**src/rtl/cmd_arbiter.sv**
```systemverilog
// Round-robin arbiter that merges NUM_REQ fire-and-forget command strobes into one
// valid/ready command port, with a one-entry pending slot per requester and a held output stage.
module cmd_arbiter #(
    parameter int NUM_REQ = 2,
    parameter int CMD_W   = 3,
    parameter int ARG_W   = 32
) (
    input  logic                       clk,
    input  logic                       reset,
    input  logic [NUM_REQ*CMD_W-1:0]   req_cmd,
    input  logic [NUM_REQ*ARG_W-1:0]   req_arg0,
    input  logic [NUM_REQ-1:0]         req_valid,
    output logic [NUM_REQ-1:0]         req_pending,
    output logic [NUM_REQ-1:0]         overflow,
    input  logic                       overflow_clear,
    output logic [CMD_W-1:0]           cmd,
    output logic [ARG_W-1:0]           cmd_arg0,
    output logic                       cmd_valid,
    input  logic                       cmd_ready,
    output logic [$clog2(NUM_REQ)-1:0] grant_id
);

    localparam int IDX_W = $clog2(NUM_REQ);

    logic [CMD_W-1:0]   in_cmd [NUM_REQ];
    logic [ARG_W-1:0]   in_arg [NUM_REQ];

    logic [NUM_REQ-1:0] slot_vld_q, slot_vld_d;
    logic [CMD_W-1:0]   slot_cmd_q [NUM_REQ];
    logic [CMD_W-1:0]   slot_cmd_d [NUM_REQ];
    logic [ARG_W-1:0]   slot_arg_q [NUM_REQ];
    logic [ARG_W-1:0]   slot_arg_d [NUM_REQ];
    logic [NUM_REQ-1:0] ovf_q, ovf_d;

    logic               cmd_valid_q, cmd_valid_d;
    logic [CMD_W-1:0]   cmd_q, cmd_d;
    logic [ARG_W-1:0]   arg_q, arg_d;
    logic [IDX_W-1:0]   gid_q, gid_d;
    logic [IDX_W-1:0]   last_q, last_d;

    logic               out_free;
    logic               gnt_found;
    logic               grant;
    logic [IDX_W-1:0]   gnt_idx;
    logic [NUM_REQ-1:0] gnt_oh;

    for (genvar g = 0; g < NUM_REQ; g++) begin : g_unpack
        assign in_cmd[g] = req_cmd[g*CMD_W +: CMD_W];
        assign in_arg[g] = req_arg0[g*ARG_W +: ARG_W];
    end

    assign out_free = !cmd_valid_q || cmd_ready;

    // Two descending passes: the last hit wins, so the lowest index above last_q
    // beats any index at or below it, giving the last+1, last+2, ... scan order.
    always_comb begin
        gnt_found = 1'b0;
        gnt_idx   = '0;
        for (int j = NUM_REQ - 1; j >= 0; j--) begin
            if (slot_vld_q[IDX_W'(j)] && (j <= int'(last_q))) begin
                gnt_found = 1'b1;
                gnt_idx   = IDX_W'(j);
            end
        end
        for (int j = NUM_REQ - 1; j >= 0; j--) begin
            if (slot_vld_q[IDX_W'(j)] && (j > int'(last_q))) begin
                gnt_found = 1'b1;
                gnt_idx   = IDX_W'(j);
            end
        end
    end

    assign grant = out_free && gnt_found;

    always_comb begin
        gnt_oh = '0;
        for (int j = 0; j < NUM_REQ; j++) begin
            gnt_oh[IDX_W'(j)] = grant && (gnt_idx == IDX_W'(j));
        end
    end

    // A slot being granted this cycle counts as empty, so a same-cycle strobe refills it.
    always_comb begin
        slot_vld_d = slot_vld_q;
        slot_cmd_d = slot_cmd_q;
        slot_arg_d = slot_arg_q;
        ovf_d      = overflow_clear ? '0 : ovf_q;
        for (int j = 0; j < NUM_REQ; j++) begin
            if (gnt_oh[IDX_W'(j)]) begin
                slot_vld_d[IDX_W'(j)] = 1'b0;
            end
            if (req_valid[IDX_W'(j)]) begin
                if (!slot_vld_q[IDX_W'(j)] || gnt_oh[IDX_W'(j)]) begin
                    slot_vld_d[IDX_W'(j)] = 1'b1;
                    slot_cmd_d[IDX_W'(j)] = in_cmd[IDX_W'(j)];
                    slot_arg_d[IDX_W'(j)] = in_arg[IDX_W'(j)];
                end else begin
                    ovf_d[IDX_W'(j)] = 1'b1;
                end
            end
        end
    end

    always_comb begin
        cmd_valid_d = cmd_valid_q;
        cmd_d       = cmd_q;
        arg_d       = arg_q;
        gid_d       = gid_q;
        last_d      = last_q;
        if (grant) begin
            cmd_valid_d = 1'b1;
            cmd_d       = slot_cmd_q[gnt_idx];
            arg_d       = slot_arg_q[gnt_idx];
            gid_d       = gnt_idx;
            last_d      = gnt_idx;
        end else if (out_free) begin
            cmd_valid_d = 1'b0;
        end
    end

    always_ff @(posedge clk or posedge reset) begin
        if (reset) begin
            slot_vld_q  <= '0;
            slot_cmd_q  <= '{default: '0};
            slot_arg_q  <= '{default: '0};
            ovf_q       <= '0;
            cmd_valid_q <= 1'b0;
            cmd_q       <= '0;
            arg_q       <= '0;
            gid_q       <= '0;
            last_q      <= IDX_W'(NUM_REQ - 1);
        end else begin
            slot_vld_q  <= slot_vld_d;
            slot_cmd_q  <= slot_cmd_d;
            slot_arg_q  <= slot_arg_d;
            ovf_q       <= ovf_d;
            cmd_valid_q <= cmd_valid_d;
            cmd_q       <= cmd_d;
            arg_q       <= arg_d;
            gid_q       <= gid_d;
            last_q      <= last_d;
        end
    end

    assign req_pending = slot_vld_q;
    assign overflow    = ovf_q;
    assign cmd         = cmd_q;
    assign cmd_arg0    = arg_q;
    assign cmd_valid   = cmd_valid_q;
    assign grant_id    = gid_q;

endmodule

```
**config.mk**
```make
export PLATFORM = ihp-sg13g2
export DESIGN_NAME = cmd_arbiter
export DESIGN_NICKNAME = d
export VERILOG_FILES = /design/src/rtl/cmd_arbiter.sv
export SDC_FILE = /design/constraint.sdc
export NUM_CORES = 1
export LEC_CHECK = 0
export BUFFER_PORTS_ARGS = -buffer_cell sg13g2_buf_2
export CAP_MARGIN = 0
export CORE_ASPECT_RATIO = 0.8
export CORE_UTILIZATION = 40
export DETAILED_ROUTE_END_ITERATION = 10
export HOLD_SLACK_MARGIN = 0.15
export PLACE_DENSITY_LB_ADDON = 0.15
export RECOVER_POWER = 100
export SETUP_SLACK_MARGIN = 0.05
export SLEW_MARGIN = 25
export SYNTH_ARGS = -nofsm -noshare
export SYNTH_HDL_FRONTEND = slang
export SYNTH_SLANG_ARGS = --single-unit
```
**constraint.sdc**
```tcl
create_clock -name clk -period 2.1 [get_ports clk]
set_input_delay 0.105 -clock clk [delete_from_list [all_inputs] [get_ports clk]]
set_output_delay 0.105 -clock clk [all_outputs]
set_load 0.01 [all_outputs]
```
**ihp-sg13g2_excerpts/config.mk**
```make
# Excerpt of ihp-sg13g2/config.mk
# A value set with ?= is a default, which the design's own settings replace.
export DONT_USE_CELLS += \
sg13g2_lgcp_1 \
sg13g2_sighold \
sg13g2_slgcp_1 \
sg13g2_dfrbp_2
export MIN_ROUTING_LAYER    ?= Metal2
export MAX_ROUTING_LAYER    ?= Metal5
```
**ihp-sg13g2_excerpts/tech.lef**
```lef
# Excerpt of ihp-sg13g2/lef/sg13g2_tech.lef
LAYER Metal1
  TYPE ROUTING ;
  DIRECTION HORIZONTAL ;
  PITCH 0.42 ;
  WIDTH 0.16 ;
END Metal1
LAYER Metal2
  TYPE ROUTING ;
  DIRECTION VERTICAL ;
  PITCH 0.48 ;
  WIDTH 0.20 ;
END Metal2
LAYER Metal3
  TYPE ROUTING ;
  DIRECTION HORIZONTAL ;
  PITCH 0.42 ;
  WIDTH 0.20 ;
END Metal3
LAYER Metal4
  TYPE ROUTING ;
  DIRECTION VERTICAL ;
  PITCH 0.48 ;
  WIDTH 0.20 ;
END Metal4
LAYER Metal5
  TYPE ROUTING ;
  DIRECTION HORIZONTAL ;
  PITCH 0.42 ;
  WIDTH 0.20 ;
END Metal5
# Excerpt of ihp-sg13g2/lef/sg13g2_stdcell.lef
SITE CoreSite
  CLASS CORE ;
  SIZE 0.48 BY 3.78 ;
END CoreSite
```
**ihp-sg13g2_excerpts/setRC.tcl**
```tcl
# Excerpt of ihp-sg13g2/setRC.tcl
# kohm/um and pF/um, for estimates until the routed wires are extracted.
set_layer_rc -layer Metal2 -resistance 2.53519E-03 -capacitance 1.69121E-04
set_layer_rc -layer Metal3 -resistance 1.54329E-03 -capacitance 1.82832E-04
set_layer_rc -layer Metal4 -resistance 6.31424E-04 -capacitance 1.66454E-04
set_layer_rc -layer Metal5 -resistance 6.84051E-04 -capacitance 8.57431E-05
set_wire_rc -signal -resistance 2.07259E-03 -capacitance 1.73072E-04
set_wire_rc -clock -resistance 2.48603E-03 -capacitance 1.44812E-04
```
**ihp-sg13g2_excerpts/cells.lib**
```liberty
/* An excerpt, not the whole library; the values are those that the flow read. Cells: for some kinds
   of gate, the type with the most instances after synthesis of the first run. It also covers part
   of the worst setup path after synthesis of the first run. Delay tables are given for some arcs of
   that path. Where several tables fit an arc's edges, the slowest sets its delay; tables that set
   no delay on this path are left out. Other cells, attributes and tables are omitted. */
/* ihp-sg13g2/lib/sg13g2_stdcell_typ_1p20V_25C.lib */
library (sg13g2_stdcell_typ_1p20V_25C) {
  delay_model : table_lookup;
  capacitive_load_unit (1,pf);
  leakage_power_unit : "1pW";
  time_unit : "1ns";
  voltage_unit : "1V";
  nom_temperature : 25;
  nom_voltage : 1.2;
  operating_conditions (sg13g2_stdcell_typ_1p20V_25C) {
    process : 1;
    temperature : 25;
    voltage : 1.2;
  }
  lu_table_template (TIMING_DELAY_7x7ds1) {
    variable_1 : input_net_transition;
    variable_2 : total_output_net_capacitance;
  }
  cell (sg13g2_buf_8) {
    area : 23.5872;
    cell_leakage_power : 692.69;
    pin (X) {
      direction : "output";
      function : "A";
      timing () {
        related_pin : "A";
        timing_sense : positive_unate;
        timing_type : combinational;
        cell_rise (TIMING_DELAY_7x7ds1) {
          index_1 ("0.0186, 0.0966, 0.174, 0.3294, 0.6408, 1.263, 2.5074");
          index_2 ("0.001, 0.1872, 0.312, 0.5184, 0.864, 1.44, 2.4");
          values ( \
            "0.0558704, 0.128711, 0.172578, 0.244419, 0.365035, 0.565099, 0.898737", \
            "0.0936785, 0.167695, 0.211413, 0.283443, 0.403843, 0.604508, 0.938082", \
            "0.118276, 0.194256, 0.23788, 0.309986, 0.430223, 0.630608, 0.964049", \
            "0.153844, 0.234287, 0.277558, 0.348997, 0.468887, 0.668695, 1.00243", \
            "0.202884, 0.292883, 0.335451, 0.406911, 0.526009, 0.725633, 1.05896", \
            "0.269509, 0.377137, 0.419155, 0.489546, 0.608051, 0.806617, 1.13888", \
            "0.359444, 0.487487, 0.536873, 0.606497, 0.725066, 0.923544, 1.25452" \
          );
        }
      }
    }
    pin (A) {
      direction : "input";
      capacitance : 0.00856578;
    }
  }
  cell (sg13g2_dfrbpq_1) {
    area : 48.9888;
    cell_leakage_power : 510.516;
    pin (Q) {
      direction : "output";
      function : "IQ";
    }
    pin (CLK) {
      direction : "input";
      capacitance : 0.00276968;
    }
    pin (D) {
      direction : "input";
      capacitance : 0.00141962;
    }
    pin (RESET_B) {
      direction : "input";
      capacitance : 0.00508666;
    }
    ff (IQ,IQN) {
      clear : "RESET_B'";
      clocked_on : "CLK";
      next_state : "D";
    }
  }
  cell (sg13g2_inv_1) {
    area : 5.4432;
    cell_leakage_power : 63.0032;
    pin (Y) {
      direction : "output";
      function : "!(A)";
    }
    pin (A) {
      direction : "input";
      capacitance : 0.00286745;
    }
  }
  cell (sg13g2_mux2_1) {
    area : 18.144;
    cell_leakage_power : 246.339;
    pin (X) {
      direction : "output";
      function : "(!S*A0)+(S*A1)";
      timing () {
        related_pin : "S";
        timing_sense : negative_unate;
        timing_type : combinational;
        when : "(A0 * !A1)";
        cell_fall (TIMING_DELAY_7x7ds1) {
          index_1 ("0.0186, 0.0966, 0.174, 0.3294, 0.6408, 1.263, 2.5074");
          index_2 ("0.001, 0.0234, 0.039, 0.0648, 0.108, 0.18, 0.3");
          values ( \
            "0.138607, 0.204684, 0.240811, 0.299048, 0.395457, 0.555442, 0.821987", \
            "0.171992, 0.237997, 0.274246, 0.332492, 0.428918, 0.58914, 0.855724", \
            "0.193266, 0.259153, 0.295551, 0.353757, 0.450214, 0.610351, 0.876965", \
            "0.223782, 0.289763, 0.326061, 0.384371, 0.480781, 0.640974, 0.90745", \
            "0.268417, 0.334422, 0.370815, 0.429111, 0.525507, 0.685743, 0.952196", \
            "0.330238, 0.396961, 0.433315, 0.491585, 0.588106, 0.748273, 1.01484", \
            "0.412935, 0.481315, 0.517845, 0.576458, 0.672935, 0.833431, 1.0999" \
          );
        }
      }
    }
    pin (A0) {
      direction : "input";
      capacitance : 0.00278055;
    }
    pin (A1) {
      direction : "input";
      capacitance : 0.00288461;
    }
    pin (S) {
      direction : "input";
      capacitance : 0.00505031;
    }
  }
  cell (sg13g2_nand2b_1) {
    area : 9.072;
    cell_leakage_power : 128.618;
    pin (Y) {
      direction : "output";
      function : "!(!A_N*B)";
    }
    pin (A_N) {
      direction : "input";
      capacitance : 0.00224218;
    }
    pin (B) {
      direction : "input";
      capacitance : 0.00302537;
    }
  }
}
```
### Cells and area after synthesis of the first run, for the excerpt's cell types

Cells by type
* dfrbpq_1: number 73, total area 3576.2 sq um
* mux2_1: number 65, total area 1179.4 sq um
* buf_8: number 4, total area 94.3 sq um
* nand2b_1: number 3, total area 27.2 sq um
* inv_1: number 2, total area 10.9 sq um
* types not in the excerpt (9): number 19, total area 333.8 sq um
* total: number 166, total area 5221.8 sq um

### Cell delays on the worst setup path before layout of the first run

No wires, ideal clock.

* path type: reg-to-reg
* launch clock arrival: 0.0000 ns

Arcs
* dfrbpq_1: timing arc CLK to Q, transitions rise to rise, slew at the input 0.0000 ns, load 0.0162 pF, cell delay 0.1916 ns, output arrival 0.1916 ns
* nand3b_1: timing arc B to Y, transitions rise to fall, slew at the input 0.0756 ns, load 0.0115 pF, cell delay 0.1411 ns, output arrival 0.3327 ns
* nand2_2: timing arc B to Y, transitions fall to rise, slew at the input 0.1237 ns, load 0.0087 pF, cell delay 0.0687 ns, output arrival 0.4014 ns
* buf_8: timing arc A to X, transitions rise to rise, slew at the input 0.0501 ns, load 0.0774 pF, cell delay 0.1012 ns, output arrival 0.5026 ns
* buf_16: timing arc A to X, transitions rise to rise, slew at the input 0.0524 ns, load 0.0510 pF, cell delay 0.0822 ns, output arrival 0.5849 ns
* mux2_1: timing arc S to X, transitions rise to fall, slew at the input 0.0280 ns, load 0.0014 pF, cell delay 0.1439 ns, output arrival 0.7288 ns

* arrival time: 0.7288 ns
* required time: 1.9783 ns
* path slack: 1.2495 ns

==> results.toml, run 1 <==
[status]
status = "finished, violations left"
violations = "max-fanout violations"

[hold_path]
hp-class = "register to register"

[placement]
gp_congestion = 0.536
dp_hpwl_um = 6470
dp_cells = 254
portBuffers = 77
post-place-ws_ps = 766
placed_cell_area_mm2 = 0.00582

[sta]
fmax_mhz = 682
fin_ws_ps = 634
maxSlewHeadroom_pct = 87.9
drv_slew = 0
whs_ps = 309
drv_fanout = 1
hold_viol_final = 0
final.setup_skew_ps = 2.96
fin_crit_ps = 1470
rsz0062_at_grt = "no"
finalSetupViolCount = 0
worst_pin_slew_ps = 304
timing.setup.tns_ps = 0
fin_crit_sh_pct = 69.8

[yosys]
synth_most_common_cell = "dfrbpq_1"
synth_comb_area_leader = "multiplexers"
syn_area_mm2 = 0.00522
synth-simple-area-share_pct = 1.25
synth_commonest_cells = "dfrbpq_1 (73), mux2_1 (65), mux2_2 (5)"
yosys.area.top_type = "dfrbpq_1"
synth-seq-cells = 73
synth_xor_area_share_pct = 0
syn_inst = 166
syn_area_per_cell_um2 = 31.5
synthDistinctLibCells = 14
muxShareOfSynthArea_pct = 24.5
ys.flop_type = "dfrbpq_1"
synth_compound_area_share_pct = 0.174
ys_top_cells_by_area = "dfrbpq_1 (68%), mux2_1 (23%), buf_16 (2.6%), mux2_2 (1.9%), buf_8 (1.8%)"
yosysWarnings = 1
yosysSeqAreaShare_pct = 68.5
synth_top_area_share_pct = 68.5

[detailed_routing]
wl_per_cell_um = 27.2
firstDrtPassIters = 4
drtIter0Drc = 57
drcViolationCount = 0
vias_per_cell = 5.34
finalWirelength_um = 8710
num_vias = 1709
antenna_left = 0

[run]
drv_cap = 0

[die]
ios = 117
core_area_mm2 = 0.0125
start_util_pct = 41.8
tap_cells = 0
die_x_um = 163
fp.dieH_um = 137
rows = 26
die-area_mm2 = 0.0223

[power_and_ir_drop]
clockPowerShare_pct = 25.5
cellPowerDensity_mw_per_mm2 = 538
p_sw_share_pct = 16.8
p_int_w = 0.00307
pwr-share-seq_pct = 62.1
p_comb_share_pct = 12.5
p_sw_w = 0.000621
p_leak_nw = 407
ir_drop_uv = 4640

[worst_setup_path]
crit_arrival_ps = 1680
path_class = "input pin to register"
start_kind = "input pin"
cp_data_required_time_ps = 2310
crit_path_end_kind = "register"
critical_path.max_fanout = 8

[grt]
antenna_found_initial = 0
grt_pass1_vias = 2016
grtUsageTotal_pct = 5.65
overflow = 0
grt_pass1_wl_um = 13600
grt_max_degree = 17

[cells_and_area]
layout.cells.non_filler = 320
synthToLayoutAreaGrowth_pct = 31.3
seqCellArea_mm2 = 0.00358
multi_input_area_mm2 = 0.00135
drive_gt1_share_pct = 19.1
fillerInstances = 664
final_nets = 391
finalInstanceArea_mm2 = 0.00686
antenna_cells = 0

[clocking]
cts_sinks = 73
cts_resized = 0
cts_tree = "built"
cts.path.max_buffers = 2
cts_max_level = 4
clk_latency_ps = 330
cts.clk_slew.worst_paths_ps = 30
cts_buffers = 17
root_buffer = "buf_4"
## cell type report
type                    count  area share [%]
multi-input cells          78            19.7
tie cells                   3           0.318
flip-flops and latches     73            52.2
clock buffers              17            5.72
clock inverters             7           0.556
repair buffers            140            21.4
inverters                   2           0.159
## per-layer routing
layer	up-vias	track usage, %	wire length (µm)
Metal1	940	-	-
Metal2	765	13.4	4630
Metal3	4	9.54	4050
Metal4	0	0	32
Metal5	-	0	0
## power by group through the flow
stage | Sequential, W | Clock (W) | Combinational [W]
5_1_grt | 0.00231 | 0.00102 | 0.000505
4_1_cts | 0.00230 | 0.000961 | 0.000507
3_5_place_dp | 0.00231 | 0 | 0.000456
3_3_place_gp | 0.00231 | 0 | 0.000449
6_report | 0.00229 | 0.000939 | 0.000460
2_1_floorplan | 0.00233 | 0 | 0.000246
## registers in the layout (all words and copies together), names as in the netlist
name,cells
cmd_valid,1
slot_arg_q,32
slot_cmd_q,3
cmd,3
cmd_arg0,32
overflow,1
req_pending,1
## cell usage in the layout, fill, tap and decap left out
master,netlist,layout
mux2_2,5,5
buf_2,0,39
inv_1,2,9
mux2_1,65,65
dfrbpq_1,73,73
tielo,1,3
nand2_1,2,3
o21ai_1,1,1
buf_4,1,1
nand3b_1,1,1
buf_8,4,16
buf_1,4,59
dlygate4sd3_1,0,42
nand2b_1,3,3
## timing repair
item | 4_1_cts | 5_1_grt
hold buffers | 42 | 0
setup buffers | 0 | 0
endpoints found under the hold margin | 41 | 0
## metrics by stage
| stage | util, % | total power [W] |
|---|---|---|
| global route | 54.8 | 0.00384 |
| finish | 54.8 | 0.00369 |
| detailed placement | 46.5 | 0.00277 |
| CTS | 55.5 | 0.00377 |
| global placement | 46.5 | 0.00276 |
| floorplan | - | 0.00257 |
## cell families after synthesis
family | count (synthesis)
compound gates | 1
flops | 73
mux | 70
other cells | 1
simple gates | 7
buf+inv | 14
## worst max-delay path, stage by stage
cell	delay, ps
dlygate4sd3_1	360
buf_2	80
nand3b_1	140
nand2_1	230
buf_1	270
buf_1	270
mux2_2	230
## worst paths after layout
| kind | start | end | slack [ps] | depth (start not counted) |
|---|---|---|---|---|
| worst min-delay path | req_pending[0] | cmd_valid | 310 | 1 |
| max in group asynchronous | reset | slot_arg_q[40] | 930 | 6 |
| min in group asynchronous | reset | req_pending[0] | 430 | 3 |
| worst max-delay path | cmd_ready | slot_arg_q[43] | 630 | 7 |
| worst min register to register | req_pending[0] | cmd_valid | 310 | 1 |
| worst max register to register | req_pending[0] | slot_arg_q[43] | 650 | 5 |
(Power assumes the default switching activity.)
==> inputs of run 2 (changes only) <==
clock period = 1.25 ns   (was 2.1 ns; I/O delays follow)
==> run 2 against run 1 <==
The flow still finishes with violations (max-fanout violations); setup slack worse by 500 ps; sequential power up 68%; via count unchanged; first-iteration DRC count down 19%; sequential share of layout area down 0.26 points; largest cell class unchanged; largest power group unchanged.
==> results.toml, run 2 (synthesized netlist as in run 1, its figures left out) <==
[clocking]
clk_latency_ps = 330
postCtsSetupRepairBufs = 0
cts_hold_buf = 41
cts_resized = 0
cts_max_level = 4
cts_tree = "built"
cts.path.max_buffers = 2
cts_sinks = 73
cts.clk_slew.worst_paths_ps = 30
root_buffer = "buf_4"
cts_buffers = 17

[detailed_routing]
firstDrtPassIters = 4
finalWirelength_um = 8800
antenna_left = 0
vias_per_cell = 5.29
drcViolationCount = 0
wl_per_cell_um = 27.2
num_vias = 1709
drtIter0Drc = 46

[sta]
fin_crit_ps = 1110
maxSlewHeadroom_pct = 88.8
worst_pin_slew_ps = 281
drv_slew = 0
finalSetupViolCount = 0
hold_viol_final = 0
fin_ws_ps = 139
drv_fanout = 1
final.setup_skew_ps = 3.64
fmax_mhz = 900
whs_ps = 287
fin_crit_sh_pct = 88.9
rsz0062_at_grt = "no"
timing.setup.tns_ps = 0

[cells_and_area]
finalInstanceArea_mm2 = 0.00689
final_common_cell = "dfrbpq_1"
synthToLayoutAreaGrowth_pct = 32.0
final_nets = 394
drive_gt1_share_pct = 19.8
final_cell_mix = "dfrbpq_1 (73), mux2_1 (65), buf_1 (61), dlygate4sd3_1 (41), buf_2 (40)"
antenna_cells = 0

[grt]
grt_max_degree = 17
use_metal4_pct = 0
grt_util_metal3_pct = 9.65
overflow = 0
grt_pass1_wl_um = 13500
grt_util_metal2_pct = 12.9
grtUsageTotal_pct = 5.57
top_usage_layer = "Metal2"
grt_pass1_vias = 2035
antenna_found_initial = 0

[power_and_ir_drop]
p_int_w = 0.00515
finalPower_w = 0.00621
p_leak_nw = 408
pwr-share-seq_pct = 61.9
cellPowerDensity_mw_per_mm2 = 901
p_comb_share_pct = 12.5
p_sw_share_pct = 17.0
ir_drop_uv = 7390
clockPowerShare_pct = 25.6
p_sw_w = 0.00106

[die]
ios = 117
tap_cells = 0
die_x_um = 163
fp.dieH_um = 137
start_util_pct = 41.8
core_area_mm2 = 0.0125
rows = 26
die-area_mm2 = 0.0223

[placement]
post-place-ws_ps = 154
placed_cell_area_mm2 = 0.00589
gp_congestion = 0.513
portBuffers = 77
dp_hpwl_um = 6490

[status]
status = "finished, violations left"
violations = "max-fanout violations"

[worst_setup_path]
slowest_delay_ps = 250
path_cells = "nand3b_1, nand2_2, buf_1, mux2_1"
path_class = "register to register"
start_kind = "register"
cp_data_required_time_ps = 1460
crit_arrival_ps = 1320
critical_path.max_fanout = 8
crit_path_top_delay_cell = "buf_1"
cp.buffers_inverters = 1
crit_path_end_kind = "register"
cp_top_family = "simple AND/OR/NAND/NOR gates"

[hold_path]
hp-class = "input pin to register"

[run]
drv_cap = 0
## run 2: path summary, 6_finish.rpt
| path | from | endpoint | slack (ps) | cells after the start |
|---|---|---|---|---|
| max in group asynchronous | reset | cmd_arg0[2] | 390 | 5 |
| max reg2reg | req_pending[0] | slot_cmd_q[4] | 140 | 4 |
| min | req_arg0[8] | slot_arg_q[40] | 290 | 3 |
| min reg2reg | req_pending[0] | cmd_valid | 310 | 1 |
| max | req_pending[0] | slot_cmd_q[4] | 140 | 4 |
| min in group asynchronous | reset | cmd_arg0[28] | 330 | 3 |
## run 2: worst min-delay path: cells and delay by family
kind / cells / cell delay, ps
multiplexers: 1 / 80
buffers and inverters: 2 / 410
## run 2: routing by layer
metal | up-vias | wire length, µm
Metal1 | 942 | -
Metal2 | 764 | 4640
Metal3 | 3 | 4150
Metal4 | 0 | 4
Metal5 | - | 0
## run 2: power groups by stage
stage               clock network, W  logic [W]  registers (W)
global placement                   0   0.000770        0.00388
finish                       0.00159   0.000774        0.00385
global route                 0.00172   0.000854        0.00389
CTS                          0.00162   0.000858        0.00386
detailed placement                 0   0.000779        0.00388
floorplan                          0   0.000414        0.00390
## run 2: cell type report
class | instances | area, µm²
repair buffers | 143 | 1500
inverters | 2 | 10.9
fillers | 654 | 5610
flip-flops and latches | 73 | 3580
tie cells | 3 | 21.8
clock buffers | 17 | 392
multi-input cells | 78 | 1350
clock inverters | 7 | 38.1
## run 2: per-stage QoR
stage	std cells	util, %
finish	323	55.1
global route	323	55.1
CTS	323	55.9
detailed placement	258	47.1
global placement	258	47.1
floorplan	168	-
